`src/rtl/dm_sba_apb_bridge.sv`:
```
// dm_sba_apb_bridge
// Bridges the debug module's 64-bit single-beat SBA host port onto a 32-bit
// APB requester. A request becomes one or two APB transfers: the lo word goes
// first if any of be[3:0] is set, then the hi word if any of be[7:4] is set.
// Exactly one response pulse is returned per request.
//
// Ports:
//   core_clk, sys_rst_n        clock, async active-low reset
//   host_req_i/add/we/wdata/be SBA request; host_gnt_o accepts it (IDLE only)
//   host_r_valid_o/rdata_o     one-cycle response; rdata is 0 for writes and
//                              for halves not accessed
//   psel/penable/pwrite/paddr/pwdata_o, prdata/pready/pslverr_i   APB
//   err_o / err_clr_i          sticky error (slverr, timeout, bad address)
module dm_sba_apb_bridge #(
  parameter int AddrWidth     = 32,
  parameter int TimeoutCycles = 1024
) (
  input  logic                 core_clk,
  input  logic                 sys_rst_n,
  input  logic                 host_req_i,
  input  logic [63:0]          host_add_i,
  input  logic                 host_we_i,
  input  logic [63:0]          host_wdata_i,
  input  logic [7:0]           host_be_i,
  output logic                 host_gnt_o,
  output logic                 host_r_valid_o,
  output logic [63:0]          host_r_rdata_o,
  output logic                 psel_o,
  output logic                 penable_o,
  output logic                 pwrite_o,
  output logic [AddrWidth-1:0] paddr_o,
  output logic [31:0]          pwdata_o,
  input  logic [31:0]          prdata_i,
  input  logic                 pready_i,
  input  logic                 pslverr_i,
  output logic                 err_o,
  input  logic                 err_clr_i
);

  localparam int CntW = (TimeoutCycles > 2) ? $clog2(TimeoutCycles) : 1;

  typedef enum logic [1:0] {IDLE, SETUP, ACCESS, RESP} state_e;

  state_e                 state_q;
  logic [AddrWidth-1:3]   add_q;
  logic                   we_q;
  logic [63:0]            wdata_q;
  logic                   lo_pend_q, hi_pend_q;
  logic [63:0]            rdata_q, rdata_d;
  logic [CntW-1:0]        wcnt_q;
  logic                   psel_q, penable_q, pwrite_q, r_valid_q, err_q;
  logic [AddrWidth-1:0]   paddr_q;
  logic [31:0]            pwdata_q;
  logic [63:0]            r_rdata_q;

  logic oor, tmo, err_set, host_lo;
  logic unused_add_lsb;

  assign unused_add_lsb = ^host_add_i[2:0];

  if (AddrWidth < 64) begin : g_oor
    assign oor = |host_add_i[63:AddrWidth];
  end else begin : g_no_oor
    assign oor = 1'b0;
  end

  assign host_gnt_o = host_req_i && (state_q == IDLE);
  assign host_lo    = |host_be_i[3:0];
  assign tmo        = (wcnt_q == CntW'(TimeoutCycles - 1));

  assign err_set = (host_gnt_o && oor) ||
                   ((state_q == ACCESS) && ((pready_i && pslverr_i) || (!pready_i && tmo)));

  // Read data with the completing half's slice merged in; the lo half is
  // always the one in flight while its pending bit is still set.
  always_comb begin
    rdata_d = rdata_q;
    if (lo_pend_q) rdata_d[31:0]  = pslverr_i ? 32'h0 : prdata_i;
    else           rdata_d[63:32] = pslverr_i ? 32'h0 : prdata_i;
  end

  always_ff @(posedge core_clk or negedge sys_rst_n) begin
    if (!sys_rst_n) begin
      state_q   <= IDLE;
      add_q     <= '0;
      we_q      <= 1'b0;
      wdata_q   <= '0;
      lo_pend_q <= 1'b0;
      hi_pend_q <= 1'b0;
      rdata_q   <= '0;
      wcnt_q    <= '0;
      psel_q    <= 1'b0;
      penable_q <= 1'b0;
      pwrite_q  <= 1'b0;
      paddr_q   <= '0;
      pwdata_q  <= '0;
      r_valid_q <= 1'b0;
      r_rdata_q <= '0;
      err_q     <= 1'b0;
    end else begin
      // set beats clear when both land in the same cycle
      if (err_set)        err_q <= 1'b1;
      else if (err_clr_i) err_q <= 1'b0;

      case (state_q)
        IDLE: begin
          r_valid_q <= 1'b0;
          r_rdata_q <= '0;
          if (host_req_i) begin
            add_q     <= host_add_i[AddrWidth-1:3];
            we_q      <= host_we_i;
            wdata_q   <= host_wdata_i;
            lo_pend_q <= host_lo;
            hi_pend_q <= |host_be_i[7:4];
            rdata_q   <= '0;
            if (oor || host_be_i == 8'h00) begin
              state_q   <= RESP;
              r_valid_q <= 1'b1;
            end else begin
              state_q   <= SETUP;
              psel_q    <= 1'b1;
              penable_q <= 1'b0;
              pwrite_q  <= host_we_i;
              paddr_q   <= {host_add_i[AddrWidth-1:3], ~host_lo, 2'b00};
              pwdata_q  <= host_lo ? host_wdata_i[31:0] : host_wdata_i[63:32];
            end
          end
        end

        SETUP: begin
          penable_q <= 1'b1;
          wcnt_q    <= '0;
          state_q   <= ACCESS;
        end

        ACCESS: begin
          if (pready_i) begin
            if (!we_q) rdata_q <= rdata_d;
            if (lo_pend_q) lo_pend_q <= 1'b0;
            else           hi_pend_q <= 1'b0;
            if (lo_pend_q && hi_pend_q) begin
              state_q   <= SETUP;
              penable_q <= 1'b0;
              paddr_q   <= {add_q, 3'b100};
              pwdata_q  <= wdata_q[63:32];
            end else begin
              state_q   <= RESP;
              psel_q    <= 1'b0;
              penable_q <= 1'b0;
              r_valid_q <= 1'b1;
              r_rdata_q <= we_q ? 64'h0 : rdata_d;
            end
          end else if (tmo) begin
            // abort: remaining halves are dropped, their slices stay 0
            state_q   <= RESP;
            psel_q    <= 1'b0;
            penable_q <= 1'b0;
            lo_pend_q <= 1'b0;
            hi_pend_q <= 1'b0;
            r_valid_q <= 1'b1;
            r_rdata_q <= we_q ? 64'h0 : rdata_q;
          end else if (wcnt_q != '1) begin
            wcnt_q <= wcnt_q + 1'b1;
          end
        end

        RESP: begin
          r_valid_q <= 1'b0;
          r_rdata_q <= '0;
          state_q   <= IDLE;
        end

        default: state_q <= IDLE;
      endcase
    end
  end

  assign host_r_valid_o = r_valid_q;
  assign host_r_rdata_o = r_rdata_q;
  assign psel_o         = psel_q;
  assign penable_o      = penable_q;
  assign pwrite_o       = pwrite_q;
  assign paddr_o        = paddr_q;
  assign pwdata_o       = pwdata_q;
  assign err_o          = err_q;

endmodule

```
`config.mk`:
```
export PLATFORM = ihp-sg13g2
export DESIGN_NAME = dm_sba_apb_bridge
export DESIGN_NICKNAME = d
export VERILOG_FILES = /design/src/rtl/dm_sba_apb_bridge.sv
export SDC_FILE = /design/constraint.sdc
export NUM_CORES = 1
export LEC_CHECK = 0
export BUFFER_PORTS_ARGS = -buffer_cell sg13g2_buf_2
export CAP_MARGIN = 25
export CORE_UTILIZATION = 55
export CTS_BUF_LIST = sg13g2_buf_4 sg13g2_buf_8
export DETAILED_ROUTE_END_ITERATION = 7
export PLACE_DENSITY = 0.82
export SLEW_MARGIN = 20
export SYNTH_ARGS = -nofsm -noshare
export SYNTH_HDL_FRONTEND = slang
export SYNTH_SLANG_ARGS = --single-unit
```
`constraint.sdc`:
```
create_clock -name core_clk -period 1.9 [get_ports core_clk]
set_input_delay 0.095 -clock core_clk [delete_from_list [all_inputs] [get_ports core_clk]]
set_output_delay 0.095 -clock core_clk [all_outputs]
set_load 0.1 [all_outputs]
```
# --- Word level (Yosys, flattened, before mapping) ---
# Index checks and enable logic that the tools add are counted.
op_classes:
  add_sub_neg: 1
  eq_ne: 16
  n_mux: 58
  bitwise: 2
  n_reduce_logical: 34
op_table:
  columns: ["op", "count"]
  rows:
  - ["2-to-1 mux 64 bit", 8]
  - ["2-to-1 mux 32 bit", 12]
  - ["one-hot mux 64 bit (2 select lines)", 2]
  - ["one-hot mux 32 bit (2 select lines)", 2]
  - ["OR reduction 32 bit", 1]
  - ["2-to-1 mux 10 bit", 3]
  - ["one-hot mux 10 bit (2 select lines)", 1]
  - ["2-to-1 mux 1 bit", 19]
  - ["AND reduction 4 bit", 4]
  - ["inequality test 2 bit (second input constant)", 6]
  - ["AND reduction 3 bit", 4]
  - ["adder 10 x 1 -> 10 bit (second input constant)", 1]
  - ["== test 10 bit (second input constant)", 1]
  - ["2-to-1 mux 2 bit", 5]
  - ["inequality test 10 bit (second input constant)", 1]
  - ["AND reduction 5 bit", 2]
  - ["inequality test 3 bit (second input constant)", 3]
  - ["zero test 8 bit", 1]
  - ["one-hot mux 2 bit (4 select lines)", 1]
  - ["nonzero test 2 bit", 4]
  - ["OR reduction 4 bit", 2]
  - ["logical AND 1 bit", 6]
  - ["one-hot mux 1 bit (2 select lines)", 3]
  - ["one-hot mux 1 bit (3 select lines)", 2]
  - ["10 further kinds", 17]
totals:
  register_bits: 305

# --- Depth between registers and ports, before layout ---
# Gate-level depths: netlist of the first run.
logic_depth:
  word_depth: 6
  depth_mapped: 11
  mapped_depth_nobuf: 5

# --- Worst setup path after synthesis of the first run ---
# Ideal clock, no wire load.
synth_timing:
  kind: "flip-flop to flip-flop"
  start: "reg state_q[0]"
  end: "reg wdata_q[45]"
  arrival_time_ns: 1.175
  required_ns: 1.778
  slack_ns: 0.603
  stages_incl_launch_ff: 8
  n_path_buf: 4
  cell_sequence: "dfrbpq_1 -> buf_2 -> nor2_1 -> and2_1 -> buf_1 -> buf_4 -> buf_2 -> mux2_1"
synth_between:
  elab_chain_cells: 2
synth_rtl:
  columns: ["item", "line_no", "text"]
  rows:
  - ["start, declared", "44", "state_e state_q;"]
  - ["start signal, assigned", "84", "state_q <= IDLE;"]
  - ["start signal, assigned", "117", "state_q <= RESP;"]
  - ["start signal, assigned", "120", "state_q <= SETUP;"]
  - ["zero test 2 bit", "105", "case (state_q)"]
  - ["AND reduction 2 bit (no line)", null, null]
  - ["end signal, assigned", "112", "wdata_q <= host_wdata_i;"]
  - ["end, declared", "47", "logic [63:0] wdata_q;"]
# Every way passes these cells.
# A chain may end at the register's enable or synchronous reset.

# --- Worst setup path after layout of the first run ---
layout_timing:
  start: "reg state_q[1]"
  end: "reg paddr_q[8] (netlist: paddr_o[8])"
layout_between:
  elab_chain_cells: 3
layout_rtl:
  columns: ["item", "line_no", "text"]
  rows:
  - ["== test 2 bit / zero test 2 bit (equally long branches)", "105", null]
  - ["inequality test 2 x 1 -> 1 bit (no line), or another cell as far along", null, null]
  - ["AND reduction 5 bit (no line)", null, null]
  - ["end signal, assigned", "124", "paddr_q <= {host_add_i[AddrWidth-1:3], ~host_lo, 2'b00};"]
  - ["end signal, assigned", "144", "paddr_q <= {add_q, 3'b100};"]
  - ["end, declared", "52", "logic [AddrWidth-1:0] paddr_q;"]
# Several ways; a longest one is shown, not always the timed one.

==> results of run 1 <==
==> Yosys cell counts <==
| library cell | instances | area [sq um] |
|---|---|---|
| nor2_2 | 1 | 10.9 |
| nand3_1 | 6 | 54.4 |
| and2_1 | 5 | 45.4 |
| inv_1 | 10 | 54.4 |
| buf_16 | 12 | 544 |
| buf_4 | 10 | 145 |
| buf_1 | 49 | 356 |
| nand4_1 | 4 | 43.5 |
| nand3b_1 | 1 | 12.7 |
| o21ai_1 | 74 | 671 |
| xnor2_1 | 2 | 29.0 |
| or2_1 | 3 | 27.2 |
| a221oi_1 | 2 | 29.0 |
| nor2_1 | 78 | 566 |
| mux2_1 | 221 | 4010 |
| a21oi_1 | 71 | 644 |
| and3_1 | 1 | 12.7 |
| a21o_1 | 69 | 876 |
| nor3_1 | 26 | 236 |
| nor4_2 | 8 | 174 |
| a22oi_1 | 2 | 21.7 |
| dfrbpq_1 | 271 | 13300 |
| buf_2 | 20 | 181 |
| nor3_2 | 46 | 751 |
| nand2_1 | 71 | 515 |
| buf_8 | 4 | 94.3 |
| or4_1 | 2 | 29.0 |
| tielo | 1 | 7.26 |
| nor2b_1 | 3 | 27.2 |
| nor4_1 | 3 | 32.7 |
| nand2b_1 | 44 | 399 |
==> power by group <==
| part | switching (mW) | internal, mW |
|---|---|---|
| logic | 5.66 | 2.99 |
| registers | 0.786 | 10.6 |
| clock network | 1.41 | 1.90 |
==> state kept, by name, indices dropped and copies added, names as in the netlist, 2 cells and up <==
register,count
add_q,29
host_r_rdata_o,64
paddr_o,30
pwdata_o,32
rdata_q,64
state_q,2
wcnt_q,10
wdata_q,32
==> final timing paths <==
kind	to	slack, ps	start	depth (start not counted)
setup / recovery	paddr_o[8]	190	state_q[1]	6
hold / removal	wdata_q[46]	20	host_wdata_i[46]	2
setup reg to reg	paddr_o[8]	190	state_q[1]	6
hold reg to reg	rdata_q[47]	280	rdata_q[47]	2
max in group asynchronous	host_r_rdata_o[3]	1140	sys_rst_n	4
min in group asynchronous	rdata_q[12]	220	sys_rst_n	2
==> routing by layer <==
metal   vias to the layer above  share of wire [%]
Metal1                     5107                  -
Metal2                     4647                 54
Metal3                      179                 44
Metal4                        0                1.9
Metal5                        -                  0
==> per-stage QoR <==
stage / setup slack, ps / hold slack (ps) / instances / total power, mW / instance area (sq um)
global route: 60.4 / 0.120 / 1611 / 24.2 / 28700
finish: 187 / 22.7 / 1611 / 23.4 / 28700
global placement: 250 / 272 / 1514 / 19.8 / 26800
floorplan: 603 / 192 / 1121 / 18.5 / 23900
detailed placement: 206 / 276 / 1514 / 20.0 / 26800
CTS: 188 / 0.708 / 1592 / 23.4 / 28400
==> timing repair <==
| action | 4_1_cts | 5_1_grt |
|---|---|---|
| hold endpoints to repair | 29 | 19 |
| gates resized for setup | 0 | 0 |
| hold buffers | 28 | 19 |
| setup buffers | 0 | 0 |
==> kinds of logic after synthesis <==
kind of cell | synth area share [%]
flip-flops | 55.6
XOR/XNOR | 0.122
buffers and inverters | 5.76
AO/OA/AOI/OAI | 9.39
multiplexers | 16.8
other | 0.0304
AND/OR/NAND/NOR | 12.3
==> cell type report <==
cell class                      instances  area share, %
Clock buffer                           49           4.02
Clock inverter                          1         0.0190
Inverter                               10          0.190
Multi-Input combinational cell        743           32.1
Sequential cell                       271           46.2
Tie cell                                2         0.0505
Timing Repair Buffer                  535           17.4
==> metrics.cfg, run 1 <==
[status]
status=finished, final reports clean

[synth]
synth_cell_types=31
synth.cell_area_sq_mm=0.0239
synthCells=1120
syn_avg_cell_area_sq_um=21.3
ys_seq_area_share_pct=55.6
synth-seq-cells=271
ys.warnings.count=1

[layout]
final_util_pct=67.7
nets=1781
drive_above_1_share_pct=26.4
final_common_cell=buf_2
multi_input_area_sq_mm=0.00922
n_antenna_cell=0
seqCellArea_sq_mm=0.0133
fill_cells=1866
syn_to_final_growth_pct=20.3
final_cell_mix=314 x buf_2, 271 x dfrbpq_1, 221 x mux2_1

[timing]
fin_tns_setup_ps=0
finalCritPeriodShare_pct=90.1
post-route-min-period_ps=1710
max-slew-margin-rel_pct=87.3
finalMaxSlewViolations=0
fmax_mhz=584
rsz0062_at_grt=no
clock_skew_ps=10.3
setup_violations=0
drv_fanout=0
tightest_slew_ps=318
hold_violations=0

[global_routing]
grt_max_degree=9
metal4_usage_pct=0.0664
use_metal3_pct=17.1
grt_overflow=0
grt_pass1_wl_mm=73.5
grt_use_total_pct=10.5
grt-busiest-layer=Metal2
first_global_vias=10493
antenna_found_initial=0
use_metal2_pct=25.7

[placed_design]
place.gp.congestion=0.619
io_buffers=303
dpl.hpwl_mm=38.5

[power_and_ir_drop]
leakagePower_nw=1080
ir_drop_mv=10.2
powerDensity_mw_per_mm2=814

[detailed_routing]
antenna_left=0
drc=0
route.vias.total=9933
drtIter0Drc=567
wl_metal4_um=931
routed_wl_mm=49.8
avgViaCountPerCell=6.17
wl_metal3_mm=22.1
dr.pass1.iters=4
wl_metal2_mm=26.8
post_drt_wl_per_cell_um=30.9

[worst_setup_path]
cp_top_family=buffers and inverters
critPathMaxStageDelay_ps=290
crit_fanout=8
path_cells=nor2b_1, buf_1, buf_1, buf_1, mux2_1, mux2_1
critPathBufInv=3
critical_path_required_ps=2060
cp-end-kind=flip-flop
crit_type=reg2reg
arrival_ps=1870
cpMostUsedCell=buf_1
cp_slowest_cell=nor2b_1
cp-start-kind=flip-flop

[floorplan]
io_pins=309
initial_core_util_pct=56.3
dieArea_sq_mm=0.0592
chipWidth_um=243
well_tap_count=0
rows=54
die_y_um=243
coreArea_sq_mm=0.0424

[cts]
cts_buffer_depth=3
insertion_delay_ps=280
clk_root_buffer_cell=buf_8
tritoncts=built
cts.sinks=271
cts_inserted_buffers=43
clk_pin_slew_worst_paths_ps=30
htree_levels=3

[hold_path]
hp-class=in2reg

[flow_run]
cap_violations=0

Power figures use the tool's default switching activity.
==> run 2: changes to the inputs <==
CORE_MARGIN = 20   (was unset)
==> run 2 against run 1 <==
Net effect: first-iteration DRC count shrank 4.1%; sequential cell count is the same; critical path depth is the same; global-route usage grew 0.32 points; final area grew 0.23%; worst setup slack lost 30 ps; die area grew 4.2%; routed wire length grew 3.9%; cell count shrank 0.12%; sequential share of layout area shrank 0.10 points; power grew 0.65%; non-clock buffer count shrank 2; highest routed layer unchanged.
==> metrics.cfg, run 2 (synthesized netlist as in run 1, its figures left out) <==
[timing]
tightest_slew_ps=328
finalMaxSlewViolations=0
fin_tns_setup_ps=0
setup_violations=0
timing.final.ws_setup_ps=157
drv_fanout=0
post-route-min-period_ps=1740
hold_violations=0
max-slew-margin-rel_pct=86.9
rsz0062_at_grt=no
finalCritPeriodShare_pct=91.7
clock_skew_ps=5.90
fmax_mhz=574

[worst_setup_path]
reg2reg_from=state_q[1]
crit_type=reg2reg
critPathMaxStageDelay_ps=300
arrival_ps=1900
critical_path_required_ps=2060
rrSetupSlack_ps=160
cpMostUsedCell=buf_1
r2r_cells=6
path_cells=nor2b_1, buf_1, buf_1, buf_1, mux2_1, mux2_1
critPathBufInv=3
r2r_end=paddr_o[20]
cp_slowest_cell=nor2b_1
crit_path_start=state_q[1]
crit_fanout=8
cp-start-kind=flip-flop
cp_top_family=buffers and inverters
cp-end-kind=flip-flop

[status]
status=finished, final reports clean

[cts]
htree_levels=3
cts_buffer_depth=3
ctsResizeCount=0
insertion_delay_ps=280
cts_inserted_buffers=43
clk_root_buffer_cell=buf_8
tritoncts=built
clk_pin_slew_worst_paths_ps=30
cts.sinks=271

[layout]
final_common_cell=buf_2
final_cell_mix=322 x buf_2, 271 x dfrbpq_1, 221 x mux2_1
drive_above_1_share_pct=27.3
n_antenna_cell=0
nets=1779
syn_to_final_growth_pct=20.6
fill_cells=1868
final_util_pct=67.9

[floorplan]
rows=54
well_tap_count=0
coreArea_sq_mm=0.0424
chipWidth_um=248
initial_core_util_pct=56.3
io_pins=309
dieArea_sq_mm=0.0617
die_y_um=248

[placed_design]
preCtsSetupSlack_ps=196
io_buffers=303
place.gp.congestion=0.614
dpl.hpwl_mm=39.2

[hold_path]
hold_depth=3
holdPathEnd=err_o
hp-class=in2reg
worstHoldStart=err_clr_i

[power_and_ir_drop]
swShare_pct=33.8
p_seq_share_pct=48.5
power.switching_mw=7.94
leakagePower_nw=1080
p_int_mw=15.6
powerDensity_mw_per_mm2=817
ir_drop_mv=10.3
combPwrFrac_pct=37.4
p_clk_share_pct=14.1
total_power_mw=23.5

[global_routing]
antenna_found_initial=0
grt_use_total_pct=10.8
grt_pass1_wl_mm=78.3
grt_max_degree=9
grt_overflow=0
first_global_vias=10660

[detailed_routing]
drc=0
wl_metal2_mm=27.7
post_drt_wl_per_cell_um=32.1
routed_wl_mm=51.7
wl_metal4_um=990
route.vias.total=10066
dr.pass1.iters=4
avgViaCountPerCell=6.26
drtIter0Drc=544
antenna_left=0
wl_metal3_mm=23.0

[flow_run]
cap_violations=0

## run 2: cell types whose count changed in the layout (fill, tap and decap cells not counted), sizes merged
| cell | before | now |
|---|---|---|
| buf | 537 | 532 |
| dlygate4sd3 | 47 | 50 |
## run 2: timing repair
| action | CTS | global route |
|---|---|---|
| setup buffers | 0 | 0 |
| hold buffers | 44 | 6 |
| endpoints found under the hold margin | 44 | 6 |
## run 2: worst min-delay path, stage by stage
cell      delay (ps)
buf_2             50
nand2b_1          60
nand3_1           60
## run 2: worst max-delay path by stage
stage	endpoint	slack, ps	cells past startpoint
after floorplan	wdata_q[45]	600	7
after global placement	paddr_o[15]	240	6
after detailed placement	paddr_o[10]	200	6
after CTS	host_gnt_o	170	6
after global routing	paddr_o[7]	70	6
final	paddr_o[20]	160	6
## run 2: layer usage
layer	GRT usage, %	vias to the layer above	part of all wire, %
Metal5	0	-	0
Metal4	0.120	0	1.9
Metal3	17.2	197	44
Metal2	27.1	4758	54
Metal1	-	5111	-
## run 2: power groups by stage
stage	logic, mW	registers, mW	clock network (mW)
2_1_floorplan	4.33	14.2	0
3_3_place_gp	8.49	11.4	0
3_5_place_dp	8.68	11.4	0
4_1_cts	8.74	11.4	3.34
5_1_grt	9.29	11.6	3.55
6_report	8.80	11.4	3.32
## run 2: through the flow
| stage | hold WS, ps | cell area, sq um | instances |
|---|---|---|---|
| 6_report | 27.7 | 28800 | 1609 |
| 3_3_place_gp | 272 | 26800 | 1509 |
| 2_1_floorplan | 192 | 23900 | 1121 |
| 5_1_grt | 0.731 | 28800 | 1609 |
| 3_5_place_dp | 277 | 26800 | 1509 |
| 4_1_cts | 0.602 | 28700 | 1603 |
## run 2: final cells by class
| class | count | area (sq um) | share of cell area [%] |
|---|---|---|---|
| multi-input cells | 743 | 9220 | 32.0 |
| flip-flops and latches | 271 | 13300 | 46.1 |
| inverters | 10 | 54.4 | 0.189 |
| tie cells | 2 | 14.5 | 0.0504 |
| clock inverters | 1 | 5.44 | 0.0189 |
| repair buffers | 533 | 5060 | 17.6 |
| clock buffers | 49 | 1160 | 4.01 |
